[src/rtl/axis_out_framer.sv]
`default_nettype none
// +--------------------------------------------------------------------------+
// | Module      : axis_out_framer                                            |
// | Description : Output FIFO plus AXI-Stream framing. It adds tuser at the  |
// |               start of each frame, tlast at each line end, and a         |
// |               frame_done pulse.                                          |
// | Option      : OUT_FRAMER_STALL_CNT_EN enables the backpressure counter   |
// | Revision    : 1.0 - initial release                                      |
// +--------------------------------------------------------------------------+
module axis_out_framer #(
  parameter int AXISOUT_DATA_WIDTH = 24,
  parameter int DST_IMG_WIDTH      = 3840,
  parameter int DST_IMG_HEIGHT     = 2160,
  parameter int OUT_FIFO_DEPTH     = 16
) (
  input  logic                              clk,
  input  logic                              rst_n,
  input  logic                              clr,
  input  logic                              s_axis_tvalid,
  output logic                              s_axis_tready,
  input  logic [AXISOUT_DATA_WIDTH-1:0]     s_axis_tdata,
  output logic                              m_axis_tvalid,
  input  logic                              m_axis_tready,
  output logic [AXISOUT_DATA_WIDTH-1:0]     m_axis_tdata,
  output logic [AXISOUT_DATA_WIDTH/8-1:0]   m_axis_tkeep,
  output logic                              m_axis_tlast,
  output logic                              m_axis_tuser,
  output logic                              frame_done,
  output logic [$clog2(OUT_FIFO_DEPTH):0]   fifo_level,
  output logic [31:0]                       stall_cnt
);

  localparam int AW = $clog2(OUT_FIFO_DEPTH);
  localparam int LW = AW + 1;
  localparam int CW = (DST_IMG_WIDTH  > 1) ? $clog2(DST_IMG_WIDTH)  : 1;
  localparam int RW = (DST_IMG_HEIGHT > 1) ? $clog2(DST_IMG_HEIGHT) : 1;
  localparam int KW = AXISOUT_DATA_WIDTH / 8;

  localparam logic [LW-1:0] DEPTH_LVL = LW'(OUT_FIFO_DEPTH);
  localparam logic [CW-1:0] COL_LAST  = CW'(DST_IMG_WIDTH - 1);
  localparam logic [RW-1:0] ROW_LAST  = RW'(DST_IMG_HEIGHT - 1);

  logic [AXISOUT_DATA_WIDTH-1:0] mem [OUT_FIFO_DEPTH];
  logic [AW-1:0]                 wr_ptr;
  logic [AW-1:0]                 rd_ptr;
  logic [LW-1:0]                 level;
  logic [CW-1:0]                 col;
  logic [RW-1:0]                 row;
  logic                          push;
  logic                          pop;
  logic                          col_end;
  logic                          row_end;

  // Ready follows rst_n directly so that it reads 0 while reset is held.
  // clr also blocks input, so a beat offered during a flush is never taken.
  assign s_axis_tready = rst_n && (level < DEPTH_LVL) && !clr;
  assign m_axis_tvalid = (level != '0);
  assign push          = s_axis_tvalid && s_axis_tready;
  assign pop           = m_axis_tvalid && m_axis_tready && !clr;
  assign col_end       = (col == COL_LAST);
  assign row_end       = (row == ROW_LAST);

  // Data, keep and the markers are masked while empty.
  // This gives clean zeros out of reset.
  assign m_axis_tdata = m_axis_tvalid ? mem[rd_ptr] : '0;
  assign m_axis_tkeep = m_axis_tvalid ? {KW{1'b1}} : '0;
  assign m_axis_tlast = m_axis_tvalid && col_end;
  assign m_axis_tuser = m_axis_tvalid && (col == '0) && (row == '0);
  assign fifo_level   = level;

  // Storage array; no reset needed because reads are masked by level.
  always_ff @(posedge clk) begin
    if (push) begin
      mem[wr_ptr] <= s_axis_tdata;
    end
  end

  // Pointers and occupancy; a simultaneous push and pop leaves the level unchanged.
  always_ff @(posedge clk or negedge rst_n) begin
    if (!rst_n) begin
      wr_ptr <= '0;
      rd_ptr <= '0;
      level  <= '0;
    end else if (clr) begin
      wr_ptr <= '0;
      rd_ptr <= '0;
      level  <= '0;
    end else begin
      if (push) wr_ptr <= wr_ptr + 1'b1;
      if (pop)  rd_ptr <= rd_ptr + 1'b1;
      if (push && !pop)      level <= level + 1'b1;
      else if (pop && !push) level <= level - 1'b1;
    end
  end

  // Column and row position of the head beat; both advance only on a pop.
  always_ff @(posedge clk or negedge rst_n) begin
    if (!rst_n) begin
      col <= '0;
      row <= '0;
    end else if (clr) begin
      col <= '0;
      row <= '0;
    end else if (pop) begin
      if (col_end) begin
        col <= '0;
        row <= row_end ? '0 : row + 1'b1;
      end else begin
        col <= col + 1'b1;
      end
    end
  end

  // frame_done is high for one cycle after the last beat of a frame is popped.
  always_ff @(posedge clk or negedge rst_n) begin
    if (!rst_n)   frame_done <= 1'b0;
    else if (clr) frame_done <= 1'b0;
    else          frame_done <= pop && col_end && row_end;
  end

`ifdef OUT_FRAMER_STALL_CNT_EN
  // Count the cycles where output is valid but held off; saturate at all ones.
  always_ff @(posedge clk or negedge rst_n) begin
    if (!rst_n) begin
      stall_cnt <= '0;
    end else if (clr) begin
      stall_cnt <= '0;
    end else if (m_axis_tvalid && !m_axis_tready && (stall_cnt != 32'hFFFF_FFFF)) begin
      stall_cnt <= stall_cnt + 32'd1;
    end
  end
`else
  assign stall_cnt = 32'd0;
`endif

endmodule
`default_nettype wire

[config.mk]
export PLATFORM = asap7
export DESIGN_NAME = axis_out_framer
export DESIGN_NICKNAME = d
export VERILOG_FILES = /design/src/rtl/axis_out_framer.sv
export SDC_FILE = /design/constraint.sdc
export NUM_CORES = 1
export LEC_CHECK = 0
export BUFFER_PORTS_ARGS = -buffer_cell BUFx2_ASAP7_75t_R
export CORE_MARGIN = 2.5
export CORE_UTILIZATION = 50
export CORNER = BC
export DETAILED_ROUTE_END_ITERATION = 7
export GPL_ROUTABILITY_DRIVEN = 1
export PLACE_DENSITY = 0.69
export SLEW_MARGIN = 0
export SYNTH_ARGS = -nofsm -noshare
export SYNTH_HDL_FRONTEND = slang
export SYNTH_SLANG_ARGS = --single-unit
[constraint.sdc]
# times in ps, capacitances in fF
create_clock -name clk -period 620 [get_ports clk]
set_input_delay 124 -clock clk [delete_from_list [all_inputs] [get_ports clk]]
set_output_delay 124 -clock clk [all_outputs]
set_load 0.5 [all_outputs]
==> flow_summary.ini, run 1 <==
[outcome]
status = finished, final reports clean

[logic_synthesis]
ys_ff_latch = 422
synth_cell_types = 45
yosys.cell_count.top_type = DFFHQNx1
synth_area_leader_cell = DFFHQNx1
synth-warning-count = 1
avgSynthCellArea_um2 = 0.136
syn_area_um2 = 286
synthCells = 2103
netlist_top_cells_count = DFFHQNx1, AO21x1, NOR2x1, NAND2x1, OA21x2
ys.flop_type = DFFHQNx1
yosysTopAreaCellShare_pct = 39.1
async_flop_share_pct = 9.00
yosysSeqAreaShare_pct = 44.1
synthTopCellsByArea = DFFHQNx1, AO21x1, NOR2x1, NAND2x1, OA21x2

[route]
postRouteAntennaNets = 0
drtIter0Drc = 435
drt_wl_total_mm = 6.26
wire_per_inst_um = 2.77
via_per_inst = 8.36
remaining_drc_errors = 0
firstDrtPassIters = 5
vias = 18900

[place]
io_buffers = 65
hpwl_mm = 3.64
place_inst = 2217
place.gp.congestion = 0.548

[finish]
drive_gt1_share_pct = 26.7
fill_cells = 2802
syn2layout_area_growth_pct = 2.89
diodes = 0
fin_nets = 2098
utilization_pct = 52.5
final_cells = 2259

[pwr]
switching_share_pct = 30.7
combinationalPowerShare_pct = 34.8
p_seq_share_pct = 41.1
ir_drop_mv = 4.22
leakage_nw = 189
power_frac_clock_pct = 24.1
intPower_w = 0.00226
power_switching_w = 0.00100
power_density_nw_per_um2 = 11100

[critical_path]
crit_path_start_kind = register
endpoint_kind = primary output
rrSetupSlack_ps = 303
worstPathArrival_ps = 384
required_ps = 496
rr_endpoint = fifo_level[3]
path_class = reg -> out
rr_worst_depth = 11
crit_path_max_fanout = 74
rr_startpoint = fifo_level[4]

[global_routing]
grt_pass1_wl_mm = 9.41
grt_pass1_vias = 16600
grt_overflow_total = 0
grt_use_total_pct = 8.67
grt_max_degree = 78

[cts]
cts_tree = done
ctsHoldBuffers = 0
clkSinkCount = 422
cts_setup_buffers = 0
cts-resized-gates = 0
h-tree-depth = 1
cts_root_buf = BUFx8
cts-buffers-inserted = 23
clkTransAtPathRegs_ps = 14
clkLatencyLatePin_ps = 73
clockBufferDepth = 3

[timing]
worst_slew_pin_slew_ps = 210
slew_viol_final = 0
relSlewSlack_pct = 34.3
fin_skew_ps = 8.43
rsz0062_at_grt = false
timing.final.crit_share_pct = 81.9
setup_tns_ps = 0
hold_viol = 0
period_needed_ps = 508
setup_viol = 0
fmax_mhz = 1970

[floorplan]
fp.dieW_um = 28.9
fp.dieH_um = 28.9
row_count = 87
initial_core_util_pct = 51.1
core_area_um2 = 561
design.die.area_um2 = 837
boundaryPins = 98

[min_path]
hold_start = mem[13][18]
min_to = mem[13][18]
hold_path_depth = 2
hold_class = reg -> reg

[flow_run]
maxCapViolCount = 0
==> worst max-delay path: stages, from the launching register on <==
cell and delay (ps):
DFFASRHQNx1 42, BUFx6f 35, INVx1 99, AO221x1 45
OAI22x1 14, OA211x2 22, BUFx2 15
==> power by group through the flow <==
stage          clock network, W  registers (W)  logic (W)
6_report               0.000786        0.00134    0.00113
5_1_grt                0.000819        0.00135    0.00119
4_1_cts                0.000791        0.00134    0.00114
3_5_place_dp                  0        0.00138    0.00114
3_3_place_gp                  0        0.00137    0.00113
2_1_floorplan                 0        0.00135   0.000931
==> routing by layer <==
metal	track usage [%]	wire length [um]
M4	1.98	642
M6	0	0
M7	0	0
M3	17.2	2930
M2	21.8	2550
M5	1.09	127
==> metrics by stage <==
| stage | cell area (um2) | total power, W | hold slack, ps | worst slack [ps] |
|---|---|---|---|---|
| 2_1_floorplan | 289 | 0.00228 | 40.3 | 275 |
| 3_3_place_gp | 285 | 0.00251 | 43.6 | 193 |
| 3_5_place_dp | 285 | 0.00251 | 43.6 | 190 |
| 4_1_cts | 295 | 0.00328 | 44.0 | 132 |
| 5_1_grt | 295 | 0.00336 | 45.1 | 103 |
| 6_report | 295 | 0.00326 | 44.1 | 112 |
==> worst max path at each step <==
stage	startpoint	cells past startpoint	slack, ps	endpoint
6_report	rd_ptr[2]	6	112	m_axis_tdata[19]
5_1_grt	rd_ptr[2]	6	103	m_axis_tdata[19]
4_1_cts	rd_ptr[2]	6	132	m_axis_tdata[19]
3_5_place_dp	rst_n	7	190	mem[11][19]
3_3_place_gp	rst_n	7	193	mem[10][17]
2_1_floorplan	clr	13	275	fifo_level[3]
==> layout make-up <==
cell class                 instances  area (um2)  area share (%)
clock buffer                      38        9.26            3.14
clock inverter                     4       0.627           0.213
inverter                          57        2.55           0.866
multi-input combinational       1398         139            47.3
sequential                       422         126            42.9
tap                              174        5.07            1.72
tie                               70        3.06            1.04
timing repair buffer              96        8.15            2.77
==> placed cells by master (no fill, tap or decap), drive strengths merged, types with 2 or more instances in the layout <==
cell       netlist  layout
AND2            61      61
AND3            18      18
AND4            12      12
AND5            10      10
AO21           296     296
AO22            25      25
AO221           48      48
AO222            2       2
AOI21           20      20
AOI211          24      24
BUF            224     134
DFFASRHQN       38      38
DFFHQN         384     384
INV             57      60
NAND2          226     226
NOR2           228     228
NOR3             3       3
OA21           174     174
OA211           98      98
OAI21           13      13
OAI22           24      24
OR2             59      59
OR3             15      15
OR4             15      15
OR5              8       8
TIEHI            1      38
TIELO            1      32
XNOR2            6       6
XOR2             6       6
==> state kept, by name, summed over array words and instances (netlist names) <==
signal      cells
fifo_level      5
wr_ptr          4
col            12
mem           384
rd_ptr          4
frame_done      1
row            12
==> cells by family (layout without fill, tap and decap cells) <==
kind of cell    after synthesis  count (layout)  share of synthesized area, %
compound gates              728             728                          27.3
buf+inv                     281             195                          7.13
other cells                   2              70                        0.0306
simple gates                656             656                          20.6
fa+ha+maj                     2               2                         0.117
flops                       422             422                          44.1
xor+xnor                     12              12                         0.672
Power figures use the tool's default switching activity.
==> run 2: changes to the inputs <==
--- a/config.mk
+++ b/config.mk
@@ -5,6 +5,7 @@
 export SDC_FILE = /design/constraint.sdc
 export NUM_CORES = 1
 export LEC_CHECK = 0
+export ABC_AREA = 1
 export BUFFER_PORTS_ARGS = -buffer_cell BUFx2_ASAP7_75t_R
 export CORE_MARGIN = 2.5
 export CORE_UTILIZATION = 50
==> constraint.sdc (replaced) <==
# times in ps, capacitances in fF
create_clock -name clk -period 520 [get_ports clk]
set_input_delay 104 -clock clk [delete_from_list [all_inputs] [get_ports clk]]
set_output_delay 104 -clock clk [all_outputs]
set_load 0.5 [all_outputs]
==> run 2 against run 1 <==
The flow now finishes with violations (max-slew violations). Critical path depth grew 2. Clock-buffer cell count shrank 5. Sequential share of layout area shrank 0.86 points.
==> flow_summary.ini, run 2 <==
[route]
via_per_inst = 8.13
postRouteAntennaNets = 0
drt_wl_total_mm = 6.23
firstDrtPassIters = 4
drtIter0Drc = 397
vias = 19500
wire_per_inst_um = 2.60
remaining_drc_errors = 0

[cts]
h-tree-depth = 1
clkTransAtPathRegs_ps = 17
cts-resized-gates = 0
cts_setup_buffers = 0
cts_root_buf = BUFx8
clkLatencyLatePin_ps = 74
ctsHoldBuffers = 0
cts_tree = done
clkSinkCount = 422
clockBufferDepth = 3
cts-buffers-inserted = 23

[finish]
largest_reg_flops = 384
diodes = 0
reg_top3 = mem x384, col x12, row x12
largest_register = mem
syn2layout_area_growth_pct = 3.33
drive_gt1_share_pct = 27.5
fin_nets = 2233
final_cells = 2394
layout_common_cells = AO21x1, NAND2x1, OA21x2
mostFrequentLayoutCell = AO21x1

[pwr]
leakage_nw = 207
power_density_nw_per_um2 = 10700
total_power_w = 0.00321
ir_drop_mv = 4.39

[outcome]
violations = max-slew violations
status = complete, but fails checks

[logic_synthesis]
yosysSeqAreaShare_pct = 43.4
syn_area_um2 = 291
ys_ff_latch = 422
netlist_top_cells_count = AO21x1, NAND2x1, OA21x2, DFFHQNx1, BUFx2
avgSynthCellArea_um2 = 0.130
ys.flop_type = DFFHQNx1
synthCells = 2235
synthTopCellsByArea = DFFHQNx1, AO21x1, OA21x2, NAND2x1, DFFASRHQNx1
synth_cell_types = 39
yosysTopAreaCellShare_pct = 38.5
async_flop_share_pct = 9.00
yosys.cell_count.top_type = AO21x1
synth_area_leader_cell = DFFHQNx1
synth-warning-count = 1

[timing]
setup_viol = 0
hold_viol = 0
fmax_mhz = 1980
setup_tns_ps = 0
slew_viol_final = 56
relSlewSlack_pct = -4.79
timing.final.crit_share_pct = 97.0
period_needed_ps = 505
rsz0062_at_grt = false
fin_skew_ps = 8.79
worst_slew_pin_slew_ps = 335

[global_routing]
grt_overflow_total = 0
grt_pass1_wl_mm = 9.56
grt_use_total_pct = 8.50
grt_pass1_vias = 17500
grt_max_degree = 118

[place]
place_inst = 2355
hpwl_mm = 3.75
place.gp.congestion = 0.552
io_buffers = 65

[critical_path]
required_ps = 416
worstPathArrival_ps = 401
rr_worst_depth = 7
endpoint_kind = primary output
crit_path_max_fanout = 172
cp-startpoint = rd_ptr[0]
critical_path.max_stage_delay_ps = 55
path_class = reg -> out
rr_startpoint = fifo_level[4]
rr_endpoint = mem[2][3]
slowest_stage = DFFASRHQNx1
crit_path_start_kind = register
rrSetupSlack_ps = 184
crit_path_cell_trace = BUFx6f -> AO21x1 -> AO21x1 -> NAND2x1 -> OA21x2 -> OAI21x1 -> AOI21x1 -> BUFx2
timing.critical_path.mode_cell = AO21x1

[floorplan]
row_count = 88
design.die.area_um2 = 848
initial_core_util_pct = 50.9
fp.dieH_um = 29.1
fp.dieW_um = 29.1
core_area_um2 = 571
boundaryPins = 98

[flow_run]
maxCapViolCount = 0

[min_path]
hold_path_depth = 1
hold_start = col[10]
hold_class = reg -> reg
min_to = col[10]
run 2: routing by layer:
| metal | vias up | wire, um | part of all wire [%] | track usage [%] |
|---|---|---|---|---|
| M1 | 7345 | - | - | - |
| M6 | 0 | 0 | 0 | 0 |
| M7 | - | 0 | 0 | 0 |
| M3 | 982 | 2910 | 47 | 16.8 |
| M2 | 11000 | 2570 | 41 | 20.7 |
| M5 | 6 | 221 | 3.5 | 2.13 |
| M4 | 104 | 531 | 8.5 | 1.55 |
run 2: worst max path at each step:
stage	end	cells after the start	slack (ps)
finish	m_axis_tdata[11]	8	15
global placement	m_axis_tdata[12]	9	95
global route	m_axis_tdata[14]	9	35
CTS	m_axis_tdata[12]	9	17
detailed placement	m_axis_tdata[12]	9	104
floorplan	fifo_level[3]	11	217
run 2: metrics by stage:
step	util, %	area, um2	setup slack, ps	hold WS (ps)
4_1_cts	52.7	301	16.5	43.4
2_1_floorplan	-	294	217	40.8
6_report	52.6	301	15.5	43.1
5_1_grt	52.6	301	34.6	44.5
3_3_place_gp	51.0	291	95.2	42.5
3_5_place_dp	51.0	291	104	43.1
run 2: cells by family after synthesis:
| logic type | synth area share [%] |
|---|---|
| fa+ha+maj | 0.0702 |
| simple gates | 17.0 |
| xor+xnor | 0.331 |
| compound gates | 32.4 |
| buf+inv | 6.70 |
| flops | 43.4 |
| other cells | 0.0301 |
run 2: layout make-up:
cell class / count / area (um2)
tap: 176 / 5.13
sequential: 422 / 126
tie: 70 / 3.06
timing repair buffer: 102 / 8.91
multi-input combinational: 1536 / 145
inverter: 48 / 2.22
fill: 2805 / 270
clock buffer: 33 / 8.76
clock inverter: 7 / 0.831
run 2: worst max-delay path, delay by kind of cell, from the launching register on:
family                 cells  cell delay [ps]
AO/OA/AOI/OAI              5              108
flip-flops                 1               54
buffers and inverters      2               51
AND/OR/NAND/NOR            1               10
run 2: power breakdown:
part	internal, W	total (W)	switching [W]
clock	0.000482	0.000922	0.000440
sequential	0.00135	0.00143	0.0000783
combinational	0.000434	0.000855	0.000421
